$ cat src/rtl/jtag_bsr_driver.sv
// JTAG boundary-scan driver for the 4-bit FUNCTION FSM. It has a 16-state TAP, a 2-bit IR and an
// {Y,X} data register, and it drives X_out plus a one-cycle STEP qualifier into the FSM.
module jtag_bsr_driver #(
  parameter int X_W = 4,
  parameter int Y_W = 4
) (
  input  logic           TCK,
  input  logic           RESET,
  input  logic           TMS,
  input  logic           TDI,
  output logic           TDO,
  output logic           TDO_EN,
  input  logic [Y_W-1:0] Y_in,
  output logic [X_W-1:0] X_out,
  output logic           STEP,
  output logic [3:0]     TAP_STATE
);

  localparam int DR_W = X_W + Y_W;

  typedef enum logic [3:0] {
    S_TLR     = 4'hF,
    S_RTI     = 4'hC,
    S_SELDR   = 4'h7,
    S_CAPDR   = 4'h6,
    S_SHDR    = 4'h2,
    S_EX1DR   = 4'h1,
    S_PAUSEDR = 4'h3,
    S_EX2DR   = 4'h0,
    S_UPDDR   = 4'h5,
    S_SELIR   = 4'h4,
    S_CAPIR   = 4'hE,
    S_SHIR    = 4'hA,
    S_EX1IR   = 4'h9,
    S_PAUSEIR = 4'hB,
    S_EX2IR   = 4'h8,
    S_UPDIR   = 4'hD
  } tap_state_t;

  typedef enum logic [1:0] {
    I_EXTEST = 2'b00,
    I_SAMPLE = 2'b01,
    I_STEP   = 2'b10,
    I_BYPASS = 2'b11
  } instr_t;

  tap_state_t      r_state;
  instr_t          r_ir;
  logic [1:0]      r_ir_shift;
  logic [DR_W-1:0] r_dr;
  logic            r_bypass;
  logic [X_W-1:0]  r_x_out;
  logic            r_step;

  // The standard IEEE 1149.1 TMS graph.
  function automatic tap_state_t f_next_state(input tap_state_t state, input logic tms);
    case (state)
      S_TLR:     return tms ? S_TLR   : S_RTI;
      S_RTI:     return tms ? S_SELDR : S_RTI;
      S_SELDR:   return tms ? S_SELIR : S_CAPDR;
      S_CAPDR:   return tms ? S_EX1DR : S_SHDR;
      S_SHDR:    return tms ? S_EX1DR : S_SHDR;
      S_EX1DR:   return tms ? S_UPDDR : S_PAUSEDR;
      S_PAUSEDR: return tms ? S_EX2DR : S_PAUSEDR;
      S_EX2DR:   return tms ? S_UPDDR : S_SHDR;
      S_UPDDR:   return tms ? S_SELDR : S_RTI;
      S_SELIR:   return tms ? S_TLR   : S_CAPIR;
      S_CAPIR:   return tms ? S_EX1IR : S_SHIR;
      S_SHIR:    return tms ? S_EX1IR : S_SHIR;
      S_EX1IR:   return tms ? S_UPDIR : S_PAUSEIR;
      S_PAUSEIR: return tms ? S_EX2IR : S_PAUSEIR;
      S_EX2IR:   return tms ? S_UPDIR : S_SHIR;
      S_UPDIR:   return tms ? S_SELDR : S_RTI;
      default:   return S_TLR;
    endcase
  endfunction

  // NOTE: every register is written with <= so that all of them see the pre-edge values of
  // r_state/r_ir/r_dr. A blocking write here would let later statements see the new values.
  always_ff @(posedge TCK) begin
    if (RESET) begin
      r_state    <= S_TLR;
      r_ir       <= I_BYPASS;
      r_ir_shift <= 2'b00;
      r_dr       <= '0;
      r_bypass   <= 1'b0;
      r_x_out    <= '0;
      r_step     <= 1'b0;
    end else begin
      r_state <= f_next_state(r_state, TMS);
      // UpdDR always lasts exactly one cycle, so this gives one pulse per visit.
      r_step  <= (r_state == S_UPDDR) && (r_ir == I_STEP);
      case (r_state)
        S_TLR: begin
          r_ir    <= I_BYPASS;
          r_x_out <= '0;
        end
        S_CAPIR: r_ir_shift <= 2'b01;
        S_SHIR:  r_ir_shift <= {TDI, r_ir_shift[1]};
        S_UPDIR: r_ir       <= instr_t'(r_ir_shift);
        S_CAPDR: begin
          if (r_ir == I_BYPASS) r_bypass <= 1'b0;
          else                  r_dr     <= {Y_in, r_x_out};
        end
        S_SHDR: begin
          if (r_ir == I_BYPASS) r_bypass <= TDI;
          else                  r_dr     <= {TDI, r_dr[DR_W-1:1]};
        end
        S_UPDDR: begin
          if (r_ir == I_EXTEST || r_ir == I_STEP) r_x_out <= r_dr[X_W-1:0];
        end
        default: ;
      endcase
    end
  end

  // NOTE: TDO gets a default value first, so every path assigns it and no latch is inferred.
  always_comb begin
    TDO = 1'b0;
    if (r_state == S_SHIR)      TDO = r_ir_shift[0];
    else if (r_state == S_SHDR) TDO = (r_ir == I_BYPASS) ? r_bypass : r_dr[0];
  end

  assign TDO_EN    = (r_state == S_SHIR) || (r_state == S_SHDR);
  assign X_out     = r_x_out;
  assign STEP      = r_step;
  assign TAP_STATE = r_state;

endmodule

$ cat config.mk
export PLATFORM = ihp-sg13g2
export DESIGN_NAME = jtag_bsr_driver
export DESIGN_NICKNAME = d
export VERILOG_FILES = /design/src/rtl/jtag_bsr_driver.sv
export SDC_FILE = /design/constraint.sdc
export NUM_CORES = 1
export LEC_CHECK = 0
export ABC_AREA = 0
export BUFFER_PORTS_ARGS = -buffer_cell sg13g2_buf_2
export CAP_MARGIN = 20
export CELL_PAD_IN_SITES_DETAIL_PLACEMENT = 0
export CELL_PAD_IN_SITES_GLOBAL_PLACEMENT = 1
export CORE_MARGIN = 24
export CORE_UTILIZATION = 45
export DETAILED_ROUTE_END_ITERATION = 6
export GPL_TIMING_DRIVEN = 0
export PLACE_DENSITY_LB_ADDON = 0.3
export SYNTH_ARGS = -nofsm -noshare
export SYNTH_HDL_FRONTEND = slang
export SYNTH_SLANG_ARGS = --single-unit
$ cat constraint.sdc
create_clock -name TCK -period 1.32 [get_ports TCK]
set_clock_uncertainty 0.1 [all_clocks]
set_input_delay 0.132 -clock TCK [delete_from_list [all_inputs] [get_ports TCK]]
set_output_delay 0.132 -clock TCK [all_outputs]
set_load 0.02 [all_outputs]
==> results of run 1 <==
## state kept, by name (all words and copies together), names as in the netlist
signal      cells
STEP            1
X_out           4
r_dr            8
TAP_STATE       4
r_ir            2
r_bypass        1
r_ir_shift      2
## routing by layer
metal	global-route usage [%]	routed length [microns]	up-vias
Metal5	0	0	-
Metal1	-	-	558
Metal3	6.73	1800	36
Metal2	10.8	2200	480
Metal4	0	176	0
## worst max-delay path: stages (launching register included)
cell and delay [ps]:
dfrbpq_2 220, buf_8 80, buf_8 80, or2_2 140, nor2_2 50, a22oi_1 50
nor2_1 70, buf_2 110
## worst max path at each step
stage	to	slack [ps]	cells past startpoint	start
final	TDO	100	7	TAP_STATE[0]
after global routing	TDO	7	7	TAP_STATE[0]
after CTS	TDO	0.04	7	TAP_STATE[3]
after detailed placement	TDO	40	7	TAP_STATE[3]
after global placement	TDO	240	6	TAP_STATE[3]
after floorplan	TDO	280	5	TAP_STATE[3]
## metrics by stage
step           worst slack (ps)  hold WS (ps)  power (W)  std cells
4_1_cts                  0.0365          4.94    0.00131        179
2_1_floorplan               277           137    0.00104        148
3_3_place_gp                241           182    0.00107        165
3_5_place_dp               44.2           186    0.00108        171
5_1_grt                    6.74          29.6    0.00137        184
6_report                   96.6          39.4    0.00132        184
## final cells by class
type / instances / area share [%]
Sequential cell: 22 / 41.1
Multi-Input combinational cell: 88 / 33.4
Timing Repair Buffer: 31 / 11.9
Tie cell: 22 / 6.05
Buffer: 6 / 3.71
Inverter: 8 / 1.79
Clock buffer: 5 / 1.72
Clock inverter: 2 / 0.413
## repair_timing
item | in CTS | in global routing
endpoints found under the setup margin | 1 | 1
endpoints found under the hold margin | 0 | 1
pin swaps | 1 | 3
resized for setup | 10 | 7
hold buffers | 0 | 1
setup buffers | 1 | 6
## cell usage in the layout (no fill, tap or decap)
cell type,n
dlygate4sd3_1,1
nor2b_1,6
nand2_2,2
a21oi_1,7
nand2b_2,2
a221oi_1,9
nand3_1,4
buf_2,22
buf_1,11
or2_2,1
buf_8,5
nor2_1,13
inv_2,2
nand2_1,5
and2_2,1
o21ai_1,11
and2_1,2
nor3_2,2
buf_4,3
and3_2,1
a22oi_1,5
and3_1,1
dfrbpq_2,3
nor3_1,11
dfrbpq_1,19
nor2_2,3
inv_1,8
tiehi,22
nand4_1,1
mux2_1,1
## logic make-up (layout without fill, tap and decap cells)
group                  after synthesis  after routing  synth area share [%]
AOI/OAI and AO/OA                   32             32                  16.3
buffers and inverters               16             52                  8.90
DFF                                 22             22                  50.3
muxes                                1              1                 0.848
other                                1             22                 0.339
and+or+nand+nor                     55             55                  23.3
## power by group through the flow
stage | sequential [W] | clock, W | combinational (W)
after floorplan | 0.000935 | 0 | 0.000103
after global placement | 0.000931 | 0 | 0.000143
after detailed placement | 0.000932 | 0 | 0.000152
after CTS | 0.000917 | 0.000233 | 0.000160
after global routing | 0.000918 | 0.000261 | 0.000191
final | 0.000919 | 0.000230 | 0.000172
==> results.toml, run 1 <==
[global_route]
grt_pass1_wl_microns = 6410
grt-ovfl-total = 0
grt_use_total_pct = 4.26
grt_pass1_vias = 1070
antenna_found_initial = 0
grt_max_degree = 9

[power_and_ir_drop]
power_frac_clock_pct = 17.4
seqPwrFrac_pct = 69.6
p_leak_nw = 121
intPower_w = 0.00106
ir_worst_vdd_mv = 3.14
power.net_switching_w = 0.000260
comb_power_share_pct = 13.0
p_sw_share_pct = 19.7
pwr_density_cell_mw_per_mm2 = 500

[place]
place_congestion = 0.487
dpl_cell_area_sq_mm = 0.00249
portBuffers = 17
place_hpwl_microns = 3160

[setup_path]
r2r-start = "TAP_STATE[2]"
worst_ep_arrival_time_ps = 990
rrSetupSlack_ps = 130
reg2reg_depth = 6
critPathCaptureType = "output port"
cp_max_fo = 8
cp-start-kind = "register"
criticalPathCategory = "register to output port"
r2r-end = "r_dr[2]"
required_ps = 1090

[final_layout]
fin_area_sq_mm = 0.00264
final_nets = 192
seq_area_sq_mm = 0.00108
diodes = 0
fillCellCount = 251
syn_to_final_growth_pct = 23.2
multi_input_area_sq_um = 880
drive_above_1_share_pct = 25.5
fin_util_pct = 59.8

[floorplanning]
die_w_microns = 117
die_h_microns = 117
fp.dieArea_sq_mm = 0.0137
row_count = 17
ioPinCount = 19
nWellTaps = 0
core_sq_mm = 0.00441
start_util_pct = 48.5

[sta]
fin_tns_setup_ps = 0
fin_crit_ps = 1220
drv_fanout = 0
fmax_mhz = 817
worst_slew_pin_slew_ps = 208
setup_viol = 0
period_share_pct = 92.7
hold_violations = 0
max_slew_margin_pct = 91.7
rsz0062_at_grt = "false"
slew_violations = 0

[detailed_routing]
drcViolationCount = 0
avgRoutedWirePerCell_microns = 22.7
totalWireLength_microns = 4180
viasPerCell = 5.84
ant_nets = 0
drtIter0Drc = 87
vias = 1074
drt-pass1-iter-count = 4

[job]
cap_viol_max_count = 0

[outcome]
status = "complete, no violations"

[min_path]
hold_end = "TAP_STATE[0]"
hold_class = "input port to register"
hold_start = "RESET"
hold-path-cell-count = 3

[logic_synthesis]
syn-cell-area_sq_mm = 0.00214
ys.flop_type = "dfrbpq_1"
syn_area_per_cell_sq_um = 16.9
synth.area.top_cells = "dfrbpq_1 (50%), a221oi_1 (6.1%), nor2_1 (5.1%), nor3_1 (4.7%), o21ai_1 (4.7%)"
yosysUniqueCellTypes = 26
yosysTopAreaCellShare_pct = 50.3
yosysMostFrequentCell = "dfrbpq_1"
synth_seq_cells = 22
ys_top_cells_by_count = "dfrbpq_1 (22), nor2_1 (15), nor3_1 (11), o21ai_1 (11), a221oi_1 (9)"
ys_seq_area_share_pct = 50.3
syn_inst = 127
synth_top_area_cell = "dfrbpq_1"
yosys_warnings = 1

[clock_tree]
clkLatencyLatePin_ps = 210
tritoncts = "built"
htreeDepth = 2
cts.clk_slew.worst_paths_ps = 70
cts_made_buffers = 5
clock_sinks = 22
cts_buffer_depth = 2
cts_root_buffer = "buf_2"
Power figures use the tool's default switching activity.
==> run 2: changes to the inputs <==
Settings changed: BUFFER_PORTS_ARGS -buffer_cell sg13g2_buf_2 to not set, DONT_BUFFER_PORTS set to 1.
==> run 2 against run 1 <==
  * Setup slack worse by 36 ps
  * Critical path depth decreased by 1
  * Via count down 4.1%
  * Register-to-register slack about the same
  * Worst hold slack lost 27 ps
  * Critical path type unchanged
  * Fmax fell by 2.9%
  * Die area unchanged
  * Sequential share of layout area decreased by 0.16 points
  * Critical endpoint unchanged
  * Sequential power increased by 1%
  * Final area up 0.55%
==> results.toml, run 2 (synthesis gave the netlist of run 1 again) <==
[outcome]
status = "complete, no violations"

[setup_path]
rrSetupSlack_ps = 140
worst_ep_arrival_time_ps = 1030
reg2reg_depth = 7
required_ps = 1090
cp-start-kind = "register"
r2r-start = "TAP_STATE[0]"
r2r-end = "r_bypass"
criticalPathCategory = "register to output port"
critPathCaptureType = "output port"
cp_max_fo = 7

[final_layout]
finalNonFillerCells = 174
drive_above_1_share_pct = 20.1
syn_to_final_growth_pct = 23.9
largest_reg_flops = 8
diodes = 0
mostFrequentLayoutCell = "tiehi"
layout_common_cells = "tiehi (22), dfrbpq_1 (18), nor2_1 (12)"
largest-register = "r_dr"
final_nets = 182

[global_route]
grt_pass1_vias = 1055
grt-ovfl-total = 0
grt_max_degree = 9
antenna_found_initial = 0
grt_pass1_wl_microns = 6670
grt_use_total_pct = 4.34

[place]
portBuffers = 0
place_hpwl_microns = 2980
placed_cells = 154
place_congestion = 0.487

[sta]
setup_viol = 0
finalHoldWorstSlack_ps = 12.5
period_share_pct = 95.4
rsz0062_at_grt = "true"
hold_violations = 0
slew_violations = 0
fmax_mhz = 794
fin_crit_ps = 1260
drv_fanout = 0
worst_slew_pin_slew_ps = 222
max_slew_margin_pct = 91.1
fin_tns_setup_ps = 0

[floorplanning]
row_count = 17
nWellTaps = 0
fp.dieArea_sq_mm = 0.0137
die_w_microns = 117
start_util_pct = 48.5
die_h_microns = 117
ioPinCount = 19
core_sq_mm = 0.00441

[detailed_routing]
drt-pass1-iter-count = 4
viasPerCell = 5.92
ant_nets = 0
wl_metal3_microns = 1810
vias = 1030
wl_metal4_microns = 169
avgRoutedWirePerCell_microns = 24.0
drtIter0Drc = 84
totalWireLength_microns = 4180
drcViolationCount = 0
wl_metal2_microns = 2200

[clock_tree]
clkLatencyLatePin_ps = 200
cts_made_buffers = 5
htreeDepth = 2
cts_buffer_depth = 2
cts_root_buffer = "buf_2"
clock_sinks = 22
tritoncts = "built"
cts.clk_slew.worst_paths_ps = 70

[power_and_ir_drop]
ir_worst_vdd_mv = 3.57
seqPwrFrac_pct = 69.4
pwr_density_cell_mw_per_mm2 = 504
comb_power_share_pct = 13.9
p_leak_nw = 123
p_total_w = 0.00134
power.net_switching_w = 0.000259
power_frac_clock_pct = 16.7
intPower_w = 0.00108
p_sw_share_pct = 19.4

[min_path]
hold_start = "TMS"
hold_class = "input port to register"
hold-path-cell-count = 2
hold_end = "TAP_STATE[1]"

[job]
cap_viol_max_count = 0
## run 2: cell count changes in the layout (fill, tap and decap cells not counted), sizes merged
cell,previous run,this run
dlygate4sd3,1,5
buf,41,27
## run 2: area by class of cell
| cell class | count | area (sq um) |
|---|---|---|
| Fill cell | 245 | 1760 |
| Multi-Input combinational cell | 88 | 880 |
| Inverter | 8 | 47.2 |
| Sequential cell | 22 | 1090 |
| Tie cell | 22 | 160 |
| Buffer | 8 | 145 |
| Timing Repair Buffer | 19 | 279 |
| Clock inverter | 2 | 10.9 |
| Clock buffer | 5 | 45.4 |
## run 2: power groups by stage
stage | registers (W) | clock network, W | logic [W]
2_1_floorplan | 0.000935 | 0 | 0.000103
3_3_place_gp | 0.000940 | 0 | 0.000120
3_5_place_dp | 0.000941 | 0 | 0.000130
4_1_cts | 0.000926 | 0.000232 | 0.000150
5_1_grt | 0.000927 | 0.000261 | 0.000201
6_report | 0.000928 | 0.000223 | 0.000185
## run 2: critical path: stages (launching register included)
cell	delay [ps]
dfrbpq_2	250
buf_8	100
buf_16	70
buf_2	110
nor2_2	80
a22oi_1	90
nor2_2	130
## run 2: metal layers
layer	vias to the layer above	share of wire [%]	GRT usage, %
Metal2	461	53	10.5
Metal3	33	43	7.12
Metal1	536	-	-
Metal4	0	4.0	0.102
Metal5	-	0	0
## run 2: worst max-delay path by stage
stage,startpoint,end,cells past startpoint
2_1_floorplan,TAP_STATE[3],TDO,5
3_3_place_gp,TAP_STATE[3],TDO,5
3_5_place_dp,TAP_STATE[3],TDO,6
4_1_cts,TAP_STATE[2],r_dr[2],6
5_1_grt,TAP_STATE[0],TDO,6
6_report,TAP_STATE[0],TDO,6
## run 2: per-stage QoR
step                cell area (sq um)  util [%]  worst slack (ps)
CTS                              2520      57.2              6.64
global placement                 2290      52.0               126
finish                           2650      60.1              60.1
global route                     2650      60.1             -45.5
detailed placement               2340      53.0             -67.8
floorplan                        2290         -               277
## run 2: repair_timing
item / CTS / global route
cloned: 0 / 0
setup buffers: 1 / 7
pin swaps: 2 / 6
endpoints found under the setup margin: 1 / 14
endpoints found under the hold margin: 9 / 0
gates resized for setup: 13 / 8
hold buffers: 5 / 0
